[src/rtl/hilo_muldiv_unit_pkg.sv]
// Shared encodings for the EX-stage HI/LO multiply/divide unit.
// Op codes match the 2-bit op field driven by the decoder.
package hilo_muldiv_unit_pkg;

    localparam logic [1:0] OP_MULT  = 2'b00;
    localparam logic [1:0] OP_MULTU = 2'b01;
    localparam logic [1:0] OP_DIV   = 2'b10;
    localparam logic [1:0] OP_DIVU  = 2'b11;

    typedef enum logic [1:0] {
        S_IDLE = 2'b00,
        S_RUN  = 2'b01,
        S_FIX  = 2'b10
    } state_e;

endpackage

[src/rtl/hilo_muldiv_unit.sv]
// Iterative radix-2 MULT/MULTU/DIV/DIVU engine owning the HI/LO pair.
// Magnitudes are iterated; the sign fix-up happens in one extra cycle.
module hilo_muldiv_unit
    import hilo_muldiv_unit_pkg::*;
#(
    parameter int WIDTH = 32
) (
    input  logic             clk,
    input  logic             reset,
    input  logic             start,
    input  logic [1:0]       op,
    input  logic [WIDTH-1:0] in1,
    input  logic [WIDTH-1:0] in2,
    input  logic             mthi,
    input  logic             mtlo,
    input  logic [WIDTH-1:0] wdata,
    output logic             busy,
    output logic             done,
    output logic [WIDTH-1:0] hi,
    output logic [WIDTH-1:0] lo
);

    localparam int CW = $clog2(WIDTH) + 1;
    localparam int W2 = 2 * WIDTH;
    localparam logic [CW-1:0] LAST = CW'(WIDTH - 1);

    state_e          state_q, state_d;
    logic [CW-1:0]   cnt_q, cnt_d;
    logic [W2-1:0]   acc_q, acc_d;
    logic [WIDTH-1:0] opnd_q, opnd_d;
    logic            is_div_q, is_div_d;
    logic            neg_a_q, neg_a_d;
    logic            neg_b_q, neg_b_d;
    logic            dz_q, dz_d;
    logic [WIDTH-1:0] hi_q, hi_d;
    logic [WIDTH-1:0] lo_q, lo_d;
    logic            busy_q, busy_d;
    logic            done_q, done_d;

    logic             sgn;
    logic [WIDTH-1:0] mag1, mag2;
    logic [WIDTH:0]   mul_sum;
    logic [W2-1:0]    mul_next;
    logic [WIDTH:0]   rem_sh;
    logic [WIDTH:0]   diff;
    logic             qbit;
    logic [W2-1:0]    div_next;
    logic [W2-1:0]    prod;
    logic [WIDTH-1:0] quo, rem, q_fix, r_fix;

    // Two's-complement negate of the most negative value is still its exact
    // unsigned magnitude, so the W-bit negate covers 0x80000000 correctly.
    assign sgn  = ~op[0];
    assign mag1 = (sgn && in1[WIDTH-1]) ? -in1 : in1;
    assign mag2 = (sgn && in2[WIDTH-1]) ? -in2 : in2;

    assign mul_sum  = {1'b0, acc_q[W2-1:WIDTH]}
                    + (acc_q[0] ? {1'b0, opnd_q} : {(WIDTH+1){1'b0}});
    assign mul_next = {mul_sum, acc_q[WIDTH-1:1]};

    assign rem_sh   = {acc_q[W2-1:WIDTH], acc_q[WIDTH-1]};
    assign diff     = rem_sh - {1'b0, opnd_q};
    assign qbit     = ~diff[WIDTH];
    assign div_next = {(qbit ? diff[WIDTH-1:0] : rem_sh[WIDTH-1:0]),
                       acc_q[WIDTH-2:0], qbit};

    assign prod  = neg_a_q ? -acc_q : acc_q;
    assign quo   = acc_q[WIDTH-1:0];
    assign rem   = acc_q[W2-1:WIDTH];
    assign q_fix = neg_a_q ? -quo : quo;
    assign r_fix = neg_b_q ? -rem : rem;

    always_comb begin
        state_d  = state_q;
        cnt_d    = cnt_q;
        acc_d    = acc_q;
        opnd_d   = opnd_q;
        is_div_d = is_div_q;
        neg_a_d  = neg_a_q;
        neg_b_d  = neg_b_q;
        dz_d     = dz_q;
        hi_d     = hi_q;
        lo_d     = lo_q;
        done_d   = 1'b0;
        unique case (state_q)
            S_IDLE: begin
                if (start) begin
                    state_d  = S_RUN;
                    cnt_d    = '0;
                    is_div_d = op[1];
                    acc_d    = {{WIDTH{1'b0}}, mag1};
                    opnd_d   = mag2;
                    neg_a_d  = sgn & (in1[WIDTH-1] ^ in2[WIDTH-1]);
                    neg_b_d  = sgn & op[1] & in1[WIDTH-1];
                    dz_d     = op[1] & (in2 == '0);
                end else begin
                    if (mthi) hi_d = wdata;
                    if (mtlo) lo_d = wdata;
                end
            end
            S_RUN: begin
                acc_d = is_div_q ? div_next : mul_next;
                cnt_d = cnt_q + 1'b1;
                if (cnt_q == LAST) state_d = S_FIX;
            end
            S_FIX: begin
                state_d = S_IDLE;
                done_d  = 1'b1;
                // Divide-by-zero leaves |in1| as remainder; restoring its
                // sign reproduces the original dividend in HI.
                if (is_div_q) begin
                    hi_d = r_fix;
                    lo_d = dz_q ? {WIDTH{1'b1}} : q_fix;
                end else begin
                    hi_d = prod[W2-1:WIDTH];
                    lo_d = prod[WIDTH-1:0];
                end
            end
            default: state_d = S_IDLE;
        endcase
        busy_d = (state_d != S_IDLE);
    end

    always_ff @(posedge clk) begin
        if (reset) begin
            state_q  <= S_IDLE;
            cnt_q    <= '0;
            acc_q    <= '0;
            opnd_q   <= '0;
            is_div_q <= 1'b0;
            neg_a_q  <= 1'b0;
            neg_b_q  <= 1'b0;
            dz_q     <= 1'b0;
            hi_q     <= '0;
            lo_q     <= '0;
            busy_q   <= 1'b0;
            done_q   <= 1'b0;
        end else begin
            state_q  <= state_d;
            cnt_q    <= cnt_d;
            acc_q    <= acc_d;
            opnd_q   <= opnd_d;
            is_div_q <= is_div_d;
            neg_a_q  <= neg_a_d;
            neg_b_q  <= neg_b_d;
            dz_q     <= dz_d;
            hi_q     <= hi_d;
            lo_q     <= lo_d;
            busy_q   <= busy_d;
            done_q   <= done_d;
        end
    end

    assign busy = busy_q;
    assign done = done_q;
    assign hi   = hi_q;
    assign lo   = lo_q;

endmodule

[config.mk]
export PLATFORM = ihp-sg13g2
export DESIGN_NAME = hilo_muldiv_unit
export DESIGN_NICKNAME = d
export VERILOG_FILES = /design/src/rtl/hilo_muldiv_unit_pkg.sv /design/src/rtl/hilo_muldiv_unit.sv
export SDC_FILE = /design/constraint.sdc
export NUM_CORES = 1
export LEC_CHECK = 0
export ABC_AREA = 1
export BUFFER_PORTS_ARGS = -buffer_cell sg13g2_buf_4
export CORE_MARGIN = 22
export CORE_UTILIZATION = 62
export CTS_BUF_LIST = sg13g2_buf_4 sg13g2_buf_8
export CTS_CLUSTER_DIAMETER = 60
export CTS_CLUSTER_SIZE = 5
export DETAILED_ROUTE_END_ITERATION = 12
export GPL_ROUTABILITY_DRIVEN = 0
export PLACE_DENSITY = 0.91
export SETUP_SLACK_MARGIN = 0.3
export SLEW_MARGIN = 10
export SYNTH_ARGS = -nofsm -noshare
export SYNTH_HDL_FRONTEND = slang
export SYNTH_SLANG_ARGS = --single-unit
[constraint.sdc]
create_clock -name clk -period 4.13 [get_ports clk]
set_input_delay 0.6195 -clock clk [delete_from_list [all_inputs] [get_ports clk]]
set_output_delay 0.6195 -clock clk [all_outputs]
set_load 0.05 [all_outputs]
Word level (Yosys, flattened, before mapping)
Cells that the tools add are included.

Bits in registers: 174. Input bits: 103. Output and inout bits: 66. Logic and storage cells: 70.

$add $sub $neg: 8. Eq/ne operators: 7. Mux-type cells: 25. Bitwise logic cells: 7. Reduce and logical (&&, ||, !) cells: 11.

Operator list (count): 32-bit two-way mux (13); 64-bit two-way mux (3); 32-bit negator (4); 32-bit one-hot mux with 2 select lines (2); 64-bit one-hot mux with 2 select lines (1); 64-bit negator (1); 32-bit by 32-bit adder with 33-bit output (1); 33-bit by 32-bit subtractor with 33-bit output (1); 32-bit logical NOT (1); 6-bit one-hot mux with 2 select lines (1); 2-bit != test, second input constant (4); 6-bit by 1-bit adder with 6-bit output, second input constant (1); 6-bit by 5-bit equality test with 1-bit output, second input constant (1); 6-bit two-way mux (1); 3-bit AND reduction (2); 2-bit nonzero test (3); 1-bit AND (4); 2-bit two-way mux (2); 2-bit one-hot mux with 2 select lines (1); 2-bit AND reduction (2); 2-bit by 1-bit equality test with 1-bit output, second input constant (1); 2-bit equality test, second input constant (1); 1-bit logical AND (2); 2-bit logical NOT (1); other kinds (3) (4).

Depth between registers and ports, before layout
Gate-level depths: netlist of run 1.

Word-level depth: 5. Depth in mapped cells: 43. Gate-level depth less buffers: 41.

Worst setup path after synthesis of run 1
No wires, ideal clock.

Kind: flip-flop to flip-flop. From: register acc_q[0]. To: register hi_q[29] (netlist: hi[29]). Setup time: 0.123 ns. Arrival: 3.360 ns. Required time: 4.007 ns. Setup slack: 0.647 ns. Cell stages (with the launch flop): 43. Buffers on the path: 2. Period minus slack after synthesis: 3.483 ns. Path through: dfrbpq_1 -> buf_8 -> nor2_2 -> nand3_1 -> nor2_2 -> nand2_2 -> nor2_2 -> nand3_1 -> nor2_2 -> nand2_2 -> nor2_2 -> nand2_2 -> nor2_2 -> inv_2 -> nor2_2 -> nand2_2 -> nor2_2 -> nand2_2 -> (+7 left out) -> nand2_2 -> nor2_2 -> nand2_2 -> nor2_2 -> nand3_1 -> nand2_2 -> buf_8 -> nand2_2 -> nor2_2 -> a21oi_2 -> a21oi_2 -> nand2_2 -> o21ai_1 -> nand2_2 -> inv_4 -> a21oi_2 -> nand3b_1 -> a21oi_2.

Cells in the longest elaborated chain, start to end: 4.

Ends and longest elaborated chain: start, declared (RTL line hilo_muldiv_unit.sv:29) `logic [W2-1:0] acc_q, acc_d;`; start signal, assigned (RTL line hilo_muldiv_unit.sv:128) `acc_q <= '0;`; start signal, assigned (RTL line hilo_muldiv_unit.sv:141) `acc_q <= acc_d;`; 64-bit negator (RTL line hilo_muldiv_unit.sv:67) `assign prod = neg_a_q ? -acc_q : acc_q;`; 64-bit two-way mux (RTL line hilo_muldiv_unit.sv:67); 32-bit two-way mux (RTL line hilo_muldiv_unit.sv:111) `if (is_div_q) begin`; 32-bit one-hot mux with 2 select lines (RTL line hilo_muldiv_unit.sv:85) `unique case (state_q)`; end signal, assigned (RTL line hilo_muldiv_unit.sv:147) `hi_q <= hi_d;`; end, declared (RTL line hilo_muldiv_unit.sv:35) `logic [WIDTH-1:0] hi_q, hi_d;`.

Every way passes these cells. A chain may end at the register's enable or synchronous reset.

Final worst setup path of run 1
Same ends and word-level chain as after synthesis.

==> results of run 1 <==
[metal layers]
metal	up-vias	GRT usage	share of wire
Metal5	-	0	0.0024
Metal2	7848	0.358	0.46
Metal4	40	0.0111	0.12
Metal3	1300	0.215	0.42
Metal1	8198	-	-
[worst min-delay path, stage by stage (launching register included)]
cell and delay [ns]:
dfrbpq_1 0.17, nor2_1 0.06, nor2b_1 0.04
[synth_stat cells (all sizes together)]
cell type | number | area, um2
a21oi | 380 | 3490
xnor2 | 56 | 813
tiehi | 1 | 7.26
and2 | 1 | 9.07
nand2 | 352 | 2600
inv | 200 | 1100
nand3 | 122 | 1110
nor4 | 10 | 120
and3 | 2 | 25.4
nand2b | 36 | 327
nand3b | 16 | 203
a221oi | 18 | 261
buf | 176 | 1350
nor2 | 190 | 1440
a22oi | 32 | 347
o21ai | 288 | 2610
nor2b | 40 | 363
nor3 | 58 | 526
nand4 | 4 | 43.5
a21o | 6 | 76.2
xor2 | 20 | 290
dfrbpq | 174 | 8520
[through the flow]
step | TNS [ns] | utilization
2_1_floorplan | 0 | -
3_3_place_gp | 0 | 0.719
3_5_place_dp | -0.0925 | 0.719
4_1_cts | 0 | 0.751
5_1_grt | 0 | 0.769
6_report | 0 | 0.769
[layout make-up]
class | instances | share of cell area
clock buffers | 49 | 0.0369
clock inverters | 14 | 0.00244
inverters | 200 | 0.0358
multi-input cells | 1631 | 0.475
flip-flops and latches | 174 | 0.273
tie cells | 174 | 0.0404
repair buffers | 415 | 0.137
[power groups by stage]
stage | Clock (W) | Combinational [W] | Sequential (W)
2_1_floorplan | 0 | 0.000479 | 0.00251
3_3_place_gp | 0 | 0.000737 | 0.00249
3_5_place_dp | 0 | 0.000767 | 0.00249
4_1_cts | 0.00142 | 0.000779 | 0.00247
5_1_grt | 0.00150 | 0.000908 | 0.00248
6_report | 0.00143 | 0.000835 | 0.00248
[path summary, 6_finish.rpt]
kind | startpoint | end | slack [ns] | cells past startpoint
worst max-delay path | acc_q[0] | hi[29] | 0.26 | 40
worst min-delay path | cnt_q[4] | cnt_q[4] | 0.31 | 2
worst max register to register | acc_q[0] | hi[29] | 0.26 | 40
worst min register to register | cnt_q[4] | cnt_q[4] | 0.31 | 2
[state kept, by name, summed over array words and instances (netlist names), 2 cells and up]
signal,cells
acc_q,64
cnt_q,6
hi,32
lo,32
opnd_q,32
state_q,2
[cell families (layout without fill, tap and decap cells)]
group	Yosys count	count (layout)	synth area share
other	1	174	0.000283
AOI/OAI and AO/OA	724	724	0.265
buffers and inverters	376	678	0.0958
and+or+nand+nor	831	831	0.264
DFF	174	174	0.332
xor gates and xnor gates	76	76	0.0430
[timing repair]
item,CTS,global route
setup buffers,9,67
pin swaps,4,32
endpoints found under the setup margin,27,70
resized for setup,5,64
==> results by group, run 1 <==
STA
  • Final hold slack: 0.307 ns
  • Max frequency: 258 MHz
  • Min Tclk post-route: 3.87 ns
  • Clock skew: 0.0155 ns
  • Final period utilization: 0.938
  • Pins over their fanout limit: 1
  • RSZ-0062 raised after global routing: true
  • Worst Tran Pin Value: 0.506 ns
  • Slack of the critical path: 0.256 ns
  • Fin. max-slew vios: 0
  • Hold Vio Cnt, Final: 0
  • # setup viols final: 0
  • Relative slew margins: 0.798

Outcome
  • Status: finished, violations left
  • Failing checks: fanout limit

Route
  • Remaining DRCs: 0
  • Post-DR wirelength/cell: 25.9 um
  • Routed Antenna Nets: 0
  • Total Routed Length: 68.9 mm
  • Metal2 Wirelength: 31.8 mm
  • DR vias/cell: 6.54
  • Routed wl Metal4: 8.00 mm
  • Number of iterations in the first detailed-routing pass: 5
  • WL Metal3: 28.9 mm
  • Vias: 17,400
  • Drt initial violations: 1,696

Floorplanning
  • Die Ht: 247 um
  • Initial Util: 0.630
  • Io pins: 169
  • Die footprint: 61,200 um2
  • Die X: 247 um
  • Std-Cell Core Area: 40,700 um2
  • Core Rows: 53
  • # Taps: 0

Worst setup path
  • Worst Path Arrival: 4.07 ns
  • CP Class: register to register
  • CP required: 4.32 ns
  • Slowest CP cell: dfrbpq_2
  • Crit end category: register
  • Startpoint Class: register
  • Crit path max-delay family: simple AND/OR/NAND/NOR gates
  • CP Max Fanout: 7
  • CP dominant cell by count: nor2_2
  • Worst path bufs/invs: 2
  • Crit path largest cell delay: 0.23 ns

Power and ir drop
  • Pwr Density: 152 nW/um2
  • Flop pwr share: 0.522
  • Overall power: 0.00474 W
  • Int Pwr: 0.00359 W
  • Gate power share: 0.176
  • Highest ir drop seen on vdd: 0.00422 V
  • Net switching power figure: 0.00116 W
  • P_leak: 799 nW
  • Clock share of power: 0.302
  • Switch share: 0.244

Clocking
  • # H-tree levels: 5
  • Hold-fix buffers, CTS: 0
  • Clk sinks: 174
  • CTS max path bufs: 3
  • Worst-Skew Late Latency: 0.31 ns
  • Reg clk slew, reported paths: 0.03 ns
  • CTS tree: built
  • Clk root buf: buf_8
  • Num CTS Buffers: 49

Placement
  • Placed inst area: 29,200 um2
  • Pre-CTS setup slack: -0.0780 ns
  • I/O Buffers: 168
  • HPWL Detailed: 54.1 mm
  • Dpl cells: 2,518

Logic synthesis
  • Post-synthesis cell count: 2,182
  • Cell Area, Synth: 25,600 um2
  • Syn Area/Cell: 11.7 um2
  • Register area share after synthesis: 0.332
  • #FFs+latches synth: 174
  • Synth Warn #: 1
  • Synth unique cells: 32

Global routing
  • Largest net degree at the start of global routing: 17
  • Vias in the first global route: 15,700
  • Global route overflow: 0
  • All-Layer GR Usage: 0.142
  • First-pass GRT wire length: 104 mm
  • Initial antenna violation count: 0

Layout
  • Nets: 2,748
  • Layout area overhead: 22.1%
  • Most common cell after layout, fill and taps aside: a21oi_1
  • Non-Filler Instances: 2,657
  • Fillers: 1,781
  • ANT cells: 0
  • Final instance area: 31,300 um2
  • Commonest non-fill, non-tap cells in the layout: a21oi_1, nand2_1, o21ai_1
  • Layout cell share with drive strength beyond 1: 0.123
  • Footprint of the multi-input gates: 14,900 um2
  • Reg area: 8530 um2

Flow run
  • Maxcap violations: 0

Worst hold path
  • Hold WC Path Type: register to register
Note: power is estimated with default switching activity, not from simulation.
==> inputs of run 2 (changes only) <==
--- a/config.mk
+++ b/config.mk
@@ -14,7 +14,7 @@
 export CTS_CLUSTER_SIZE = 5
 export DETAILED_ROUTE_END_ITERATION = 12
 export GPL_ROUTABILITY_DRIVEN = 0
-export PLACE_DENSITY = 0.91
+export PLACE_DENSITY = 0.84
 export SETUP_SLACK_MARGIN = 0.3
 export SLEW_MARGIN = 10
 export SYNTH_ARGS = -nofsm -noshare
==> run 2 against run 1 <==
The run ends with fanout limit, setup timing unresolved; utilization grew 3.8 points; fmax shrank 16%; clock-buffer cell count is the same; routed wire length grew 12%; setup slack lost 0.76 ns; worst hold slack gained 0.0077 ns; global-route usage shrank 0.12 points; largest cell class unchanged; power grew 3.7%; sequential cell count is the same; combinational power grew 18%.
==> results by group, run 2 (synthesis gave the netlist of run 1 again) <==
Floorplanning
  • Die footprint: 61,200 um2 (unchanged)
  • Io pins: 169 (unchanged)
  • Initial Util: 0.630 (unchanged)
  • Die Ht: 247 um (unchanged)
  • Die X: 247 um (unchanged)
  • # Taps: 0 (unchanged)
  • Core Rows: 53 (unchanged)
  • Std-Cell Core Area: 40,700 um2 (unchanged)

Outcome
  • Failing checks: fanout limit, setup timing
  • Status: finished, violations left

STA
  • RSZ-0062 raised after global routing: true
  • Worst Tran Pin Value: 0.570 ns (+0.0647 ns)
  • Relative slew margins: 0.773 (-0.0258)
  • Fin. max-slew vios: 0 (unchanged)
  • Final period utilization: 1.12 (+0.185)
  • Final hold slack: 0.314 ns (+0.00768 ns)
  • Max frequency: 216 MHz (-16%)
  • Clock skew: 0.0127 ns (-0.00278 ns)
  • Slack of the critical path: -0.508 ns (-0.765 ns)
  • Min Tclk post-route: 4.64 ns (+0.765 ns)
  • # setup viols final: 17 (+17)
  • Pins over their fanout limit: 1 (unchanged)
  • TNS Setup: -2.68 ns (-2.68 ns)
  • Hold Vio Cnt, Final: 0 (unchanged)

Layout
  • Biggest register: acc_q
  • ANT cells: 0 (unchanged)
  • Number of flip-flops in the largest register: 64 (unchanged)
  • Layout cell share with drive strength beyond 1: 0.133 (+0.00934)
  • Commonest non-fill, non-tap cells in the layout: buf_1, a21oi_1, nand2_1
  • Nets: 2,915 (+6.1%)
  • Most common cell after layout, fill and taps aside: buf_1
  • Fillers: 1,693 (-4.9%)
  • Final instance area: 32,800 um2 (+5.0%)
  • Layout area overhead: 28.1%

Power and ir drop
  • P_leak: 719 nW (-10%)
  • Int Pwr: 0.00366 W (+2.1%)
  • Flop pwr share: 0.504 (-0.018)
  • Pwr Density: 150 nW/um2 (-1.2%)
  • Net switching power figure: 0.00126 W (+8.6%)
  • Clock share of power: 0.296 (-0.006)
  • Highest ir drop seen on vdd: 0.00436 V (+3.4%)
  • Switch share: 0.255 (+0.0115)
  • Gate power share: 0.200 (+0.024)

Worst setup path
  • Startpoint Class: register
  • R2R Setup Slk: -0.51 ns (-0.76 ns)
  • Crit end category: register
  • CP Max Fanout: 5 (-2)
  • Reg-to-reg endpoint: lo[4]
  • Crit path largest cell delay: 0.28 ns (+0.05 ns)
  • CP required: 4.31 ns (about the same)
  • Worst Path Arrival: 4.82 ns (+0.75 ns)
  • Worst R2R Path Depth: 56 (+40%)
  • CP Class: register to register
  • CP dominant cell by count: buf_1
  • Slowest CP cell: o21ai_1
  • Reg-to-reg critical path startpoint: acc_q[2]

Clocking
  • Reg clk slew, reported paths: 0.03 ns (about the same)
  • Hold-fix buffers, CTS: 0 (unchanged)
  • Num CTS Buffers: 49 (unchanged)
  • CTS max path bufs: 3 (unchanged)
  • # H-tree levels: 5 (unchanged)
  • Clk root buf: buf_8
  • CTS tree: built
  • Worst-Skew Late Latency: 0.32 ns (about the same)
  • Clk sinks: 174 (unchanged)

Global routing
  • Grt peak-use layer: Metal2
  • Metal3 GRT Util: 0.216 (+0.000500)
  • GR Util Metal2: 0.355 (-0.00322)
  • Global route overflow: 0 (unchanged)
  • First-pass GRT wire length: 102 mm (-1.8%)
  • Largest net degree at the start of global routing: 17 (unchanged)
  • Initial antenna violation count: 0 (unchanged)
  • Vias in the first global route: 15,400 (-1.6%)
  • Metal4 Track Usage GR: 0.00801 (-0.00308)
  • All-Layer GR Usage: 0.141 (-0.00124)

Route
  • DR vias/cell: 6.56 (+0.26%)
  • Drt initial violations: 1,842 (+8.6%)
  • Number of iterations in the first detailed-routing pass: 5 (unchanged)
  • Vias: 18,500 (+6.6%)
  • WL Metal3: 31.4 mm (+8.6%)
  • Routed Antenna Nets: 0 (unchanged)
  • Post-DR wirelength/cell: 27.4 um (+5.8%)
  • Remaining DRCs: 0 (unchanged)
  • Metal2 Wirelength: 34.5 mm (+8.6%)
  • Routed wl Metal4: 11.2 mm (+40%)
  • Total Routed Length: 77.5 mm (+12%)

Worst hold path
  • Worst Hold Path Cells: 1 (-1)
  • Min-delay src: cnt_q[5]
  • Sink of the worst hold path: cnt_q[5]
  • Hold WC Path Type: register to register

Flow run
  • Maxcap violations: 0 (unchanged)

Placement
  • Placed inst area: 29,300 um2 (about the same)
  • I/O Buffers: 168 (unchanged)
  • HPWL Detailed: 52.7 mm (-2.6%)
[run 2: layout make-up]
type | instances | area, um2 | area share
multi-input cells | 1631 | 15000 | 0.456
flip-flops and latches | 174 | 8530 | 0.260
repair buffers | 582 | 5710 | 0.174
tie cells | 174 | 1260 | 0.0384
clock buffers | 49 | 1160 | 0.0352
inverters | 200 | 1140 | 0.0348
clock inverters | 14 | 76.2 | 0.00232
[run 2: power by group through the flow]
stage / clock (W) / combinational [W] / sequential, W
after detailed placement: 0 / 0.000765 / 0.00249
final: 0.00146 / 0.000982 / 0.00248
after CTS: 0.00142 / 0.000804 / 0.00247
after global placement: 0 / 0.000745 / 0.00249
after floorplan: 0 / 0.000479 / 0.00251
after global routing: 0.00152 / 0.00105 / 0.00248
[run 2: per-layer routing]
metal,vias to the layer above,share of wire
Metal4,65,0.14
Metal5,-,0.0047
Metal2,8331,0.45
Metal3,1592,0.41
Metal1,8539,-
[run 2: critical path: cells and delay by family, from the launching register on]
kind            cells  cell delay, ns
simple gates        3            0.23
buf+inv            51            3.61
flops               1            0.21
compound gates      2            0.40
[run 2: through the flow]
stage / cells / total power [W] / setup WS [ns] / util
2_1_floorplan: 2355 / 0.00299 / 0.647 / -
3_3_place_gp: 2522 / 0.00323 / 0.303 / 0.719
3_5_place_dp: 2522 / 0.00325 / 0.0999 / 0.719
4_1_cts: 2641 / 0.00470 / 0.282 / 0.760
5_1_grt: 2824 / 0.00506 / -0.607 / 0.807
6_report: 2824 / 0.00492 / -0.508 / 0.807
[run 2: how the worst max path moves through the flow]
stage / start / depth (start not counted) / slack, ns / to
after floorplan: acc_q[0] / 42 / 0.65 / hi[29]
after global placement: in1[0] / 34 / 0.30 / acc_q[31]
after detailed placement: acc_q[1] / 40 / 0.1 / hi[29]
after CTS: acc_q[1] / 56 / 0.28 / lo[4]
after global routing: acc_q[0] / 56 / -0.61 / lo[4]
final: acc_q[2] / 56 / -0.51 / lo[4]
[run 2: what timing repair did]
item | in CTS | in global routing
resized for setup | 5 | 127
setup endpoints to repair | 23 | 73
setup buffers | 56 | 183
pin swaps | 5 | 42
==> inputs of run 3 (changes only) <==
--- a/config.mk
+++ b/config.mk
@@ -8,13 +8,12 @@
 export ABC_AREA = 1
 export BUFFER_PORTS_ARGS = -buffer_cell sg13g2_buf_4
 export CORE_MARGIN = 22
-export CORE_UTILIZATION = 62
-export CTS_BUF_LIST = sg13g2_buf_4 sg13g2_buf_8
+export CORE_UTILIZATION = 61
 export CTS_CLUSTER_DIAMETER = 60
 export CTS_CLUSTER_SIZE = 5
 export DETAILED_ROUTE_END_ITERATION = 12
 export GPL_ROUTABILITY_DRIVEN = 0
-export PLACE_DENSITY = 0.84
+export PLACE_DENSITY = 0.83
 export SETUP_SLACK_MARGIN = 0.3
 export SLEW_MARGIN = 10
 export SYNTH_ARGS = -nofsm -noshare
==> constraint.sdc (replaced) <==
create_clock -name clk -period 4.5 [get_ports clk]
set_input_delay 0.675 -clock clk [delete_from_list [all_inputs] [get_ports clk]]
set_output_delay 0.675 -clock clk [all_outputs]
set_load 0.05 [all_outputs]
==> run 3 against run 2 <==
The flow finishes with violations (fanout limit); register-to-register slack better by 0.76 ns; die area up 1.3%; sequential power down 8.5%; first-iteration DRC count down 33%; sequential cell count unchanged; non-clock buffer count down 198; highest routed layer unchanged; setup slack better by 0.76 ns; worst hold slack worse by 0.00057 ns; via count down 11%; utilization down 6.1 points.
==> results by group, run 3 (synthesis gave the netlist of run 1 again) <==
Clocking
  • CTS tree: built
  • # H-tree levels: 5 (unchanged)
  • Worst-Skew Late Latency: 0.38 ns (+0.06 ns)
  • CTS max path bufs: 3 (unchanged)
  • Num CTS Buffers: 49 (unchanged)
  • Clk root buf: buf_8
  • Clk sinks: 174 (unchanged)
  • Reg clk slew, reported paths: 0.03 ns (about the same)

Floorplanning
  • Die Ht: 249 um (+0.67%)
  • # Taps: 0 (unchanged)
  • Die X: 249 um (+0.67%)
  • Die footprint: 62,000 um2 (+1.3%)
  • Core Rows: 54 (+1.9%)
  • Initial Util: 0.614 (-0.0160)
  • Std-Cell Core Area: 41,700 um2 (+2.6%)
  • Io pins: 169 (unchanged)

Global routing
  • Initial antenna violation count: 0 (unchanged)
  • All-Layer GR Usage: 0.137 (-0.00375)
  • First-pass GRT wire length: 100 mm (-1.3%)
  • Largest net degree at the start of global routing: 17 (unchanged)
  • Vias in the first global route: 15,400 (-0.42%)
  • Global route overflow: 0 (unchanged)

Worst setup path
  • CP Class: register to register
  • Reg-to-reg critical path startpoint: acc_q[1]
  • Critical path endpoint: lo[26]
  • Crit. path cell count: 46 (-18%)
  • CP dominant cell by count: buf_1
  • R2R Setup Slk: 0.25 ns (+0.76 ns)
  • Crit path from: acc_q[1]
  • CP Max Fanout: 5 (unchanged)
  • Worst R2R Path Depth: 46 (-18%)
  • Crit path max-delay family: simple AND/OR/NAND/NOR gates
  • Worst Path Arrival: 4.50 ns (-0.32 ns)
  • Slowest CP cell: dfrbpq_2
  • Startpoint Class: register
  • Worst path bufs/invs: 20 (-61%)
  • Crit end category: register
  • Reg-to-reg endpoint: lo[26]
  • Crit path largest cell delay: 0.21 ns (-0.07 ns)
  • CP required: 4.75 ns (+0.44 ns)

STA
  • Min Tclk post-route: 4.25 ns (-0.391 ns)
  • Final period utilization: 0.944 (-0.179)
  • Relative slew margins: 0.764 (-0.00868)
  • Hold Vio Cnt, Final: 0 (unchanged)
  • TNS Setup: 0 ns (+2.68 ns)
  • Max frequency: 235 MHz (+9.2%)
  • Worst Tran Pin Value: 0.592 ns (+0.0218 ns)
  • Pins over their fanout limit: 1 (unchanged)
  • RSZ-0062 raised after global routing: false
  • # setup viols final: 0 (-17)
  • Fin. max-slew vios: 0 (unchanged)
  • Clock skew: 0.0106 ns (-0.00209 ns)

Layout
  • Most common cell after layout, fill and taps aside: a21oi_1
  • Biggest register: acc_q
  • Layout cell share with drive strength beyond 1: 0.104 (-0.0292)
  • Final Util: 0.747 (-0.0606)
  • Number of flip-flops in the largest register: 64 (unchanged)
  • Nets: 2,717 (-6.8%)
  • Commonest non-fill, non-tap cells in the layout: a21oi_1, nand2_1, o21ai_1
  • ANT cells: 0 (unchanged)
  • Layout area overhead: 21.6%
  • Fillers: 1,999 (+18%)

Power and ir drop
  • Pwr Density: 148 nW/um2 (-1.0%)
  • P_leak: 845 nW (+18%)
  • Highest ir drop seen on vdd: 0.00334 V (-24%)

Outcome
  • Failing checks: fanout limit
  • Status: finished, violations left

Flow run
  • Maxcap violations: 0 (unchanged)

Route
  • Vias: 16,500 (-11%)
  • DR vias/cell: 6.28 (-4.3%)
  • Routed Antenna Nets: 0 (unchanged)
  • Total Routed Length: 66.7 mm (-14%)
  • Remaining DRCs: 0 (unchanged)
  • Number of iterations in the first detailed-routing pass: 5 (unchanged)
  • Drt initial violations: 1,228 (-33%)
  • Post-DR wirelength/cell: 25.4 um (-7.5%)

Placement
  • HPWL Detailed: 53.3 mm (+1.2%)
  • I/O Buffers: 168 (unchanged)

Worst hold path
  • Hold WC Path Type: register to register
## run 3: cell count changes in the layout (fill, tap and decap cells not counted), sizes merged
cell  before  now
buf      631  433
## run 3: area by class of cell
cell class | count | area, um2 | share of cell area
clock buffer | 49 | 1500 | 0.0483
sequential | 174 | 8530 | 0.274
inverter | 200 | 1110 | 0.0355
clock inverter | 14 | 76.2 | 0.00244
timing repair buffer | 384 | 4020 | 0.129
multi-input combinational | 1631 | 14700 | 0.471
tie | 174 | 1260 | 0.0405
## run 3: layer usage
layer / GRT usage / up-vias / routed length [um]
Metal5: 0.000839 / - / 190
Metal4: 0.00568 / 15 / 5090
Metal3: 0.221 / 881 / 29800
Metal2: 0.332 / 7466 / 31600
Metal1: - / 8130 / -
## run 3: where the power goes
group	switching, W	internal, W
combinational	0.000477	0.000260
sequential	0.0000632	0.00221
clock	0.000544	0.00106
total	0.00108	0.00353
## run 3: per-stage QoR
stage	instances	setup WS [ns]	area, um2	total power, W	hold WS (ns)
floorplan	2355	1.02	26900	0.00275	0.282
global placement	2520	0.599	29200	0.00297	0.296
detailed placement	2520	0.324	29200	0.00299	0.306
CTS	2583	0.431	30800	0.00459	0.313
global route	2626	0.0248	31200	0.00477	0.330
finish	2626	0.253	31200	0.00462	0.314
## run 3: repair_timing
item | CTS | global route
resized for setup | 0 | 11
hold buffers | 0 | 0
hold endpoints to repair | 0 | 0
setup buffers | 0 | 43
endpoints found under the setup margin | 0 | 40
## run 3: worst reg2reg max path: cells and delay by family, from the launching register on
| kind | cells | stage delay [ns] |
|---|---|---|
| AOI/OAI and AO/OA | 3 | 0.28 |
| DFF | 1 | 0.21 |
| buffers and inverters | 20 | 1.32 |
| and+or+nand+nor | 23 | 2.33 |
## run 3: worst min path at each step
| stage | start | endpoint | slack (ns) | cells past startpoint |
|---|---|---|---|---|
| 2_1_floorplan | cnt_q[4] | cnt_q[4] | 0.28 | 2 |
| 3_3_place_gp | cnt_q[4] | cnt_q[4] | 0.30 | 2 |
| 3_5_place_dp | cnt_q[5] | cnt_q[5] | 0.31 | 1 |
| 4_1_cts | cnt_q[5] | cnt_q[5] | 0.31 | 1 |
| 5_1_grt | cnt_q[5] | cnt_q[5] | 0.33 | 1 |
| 6_report | cnt_q[5] | cnt_q[5] | 0.31 | 1 |
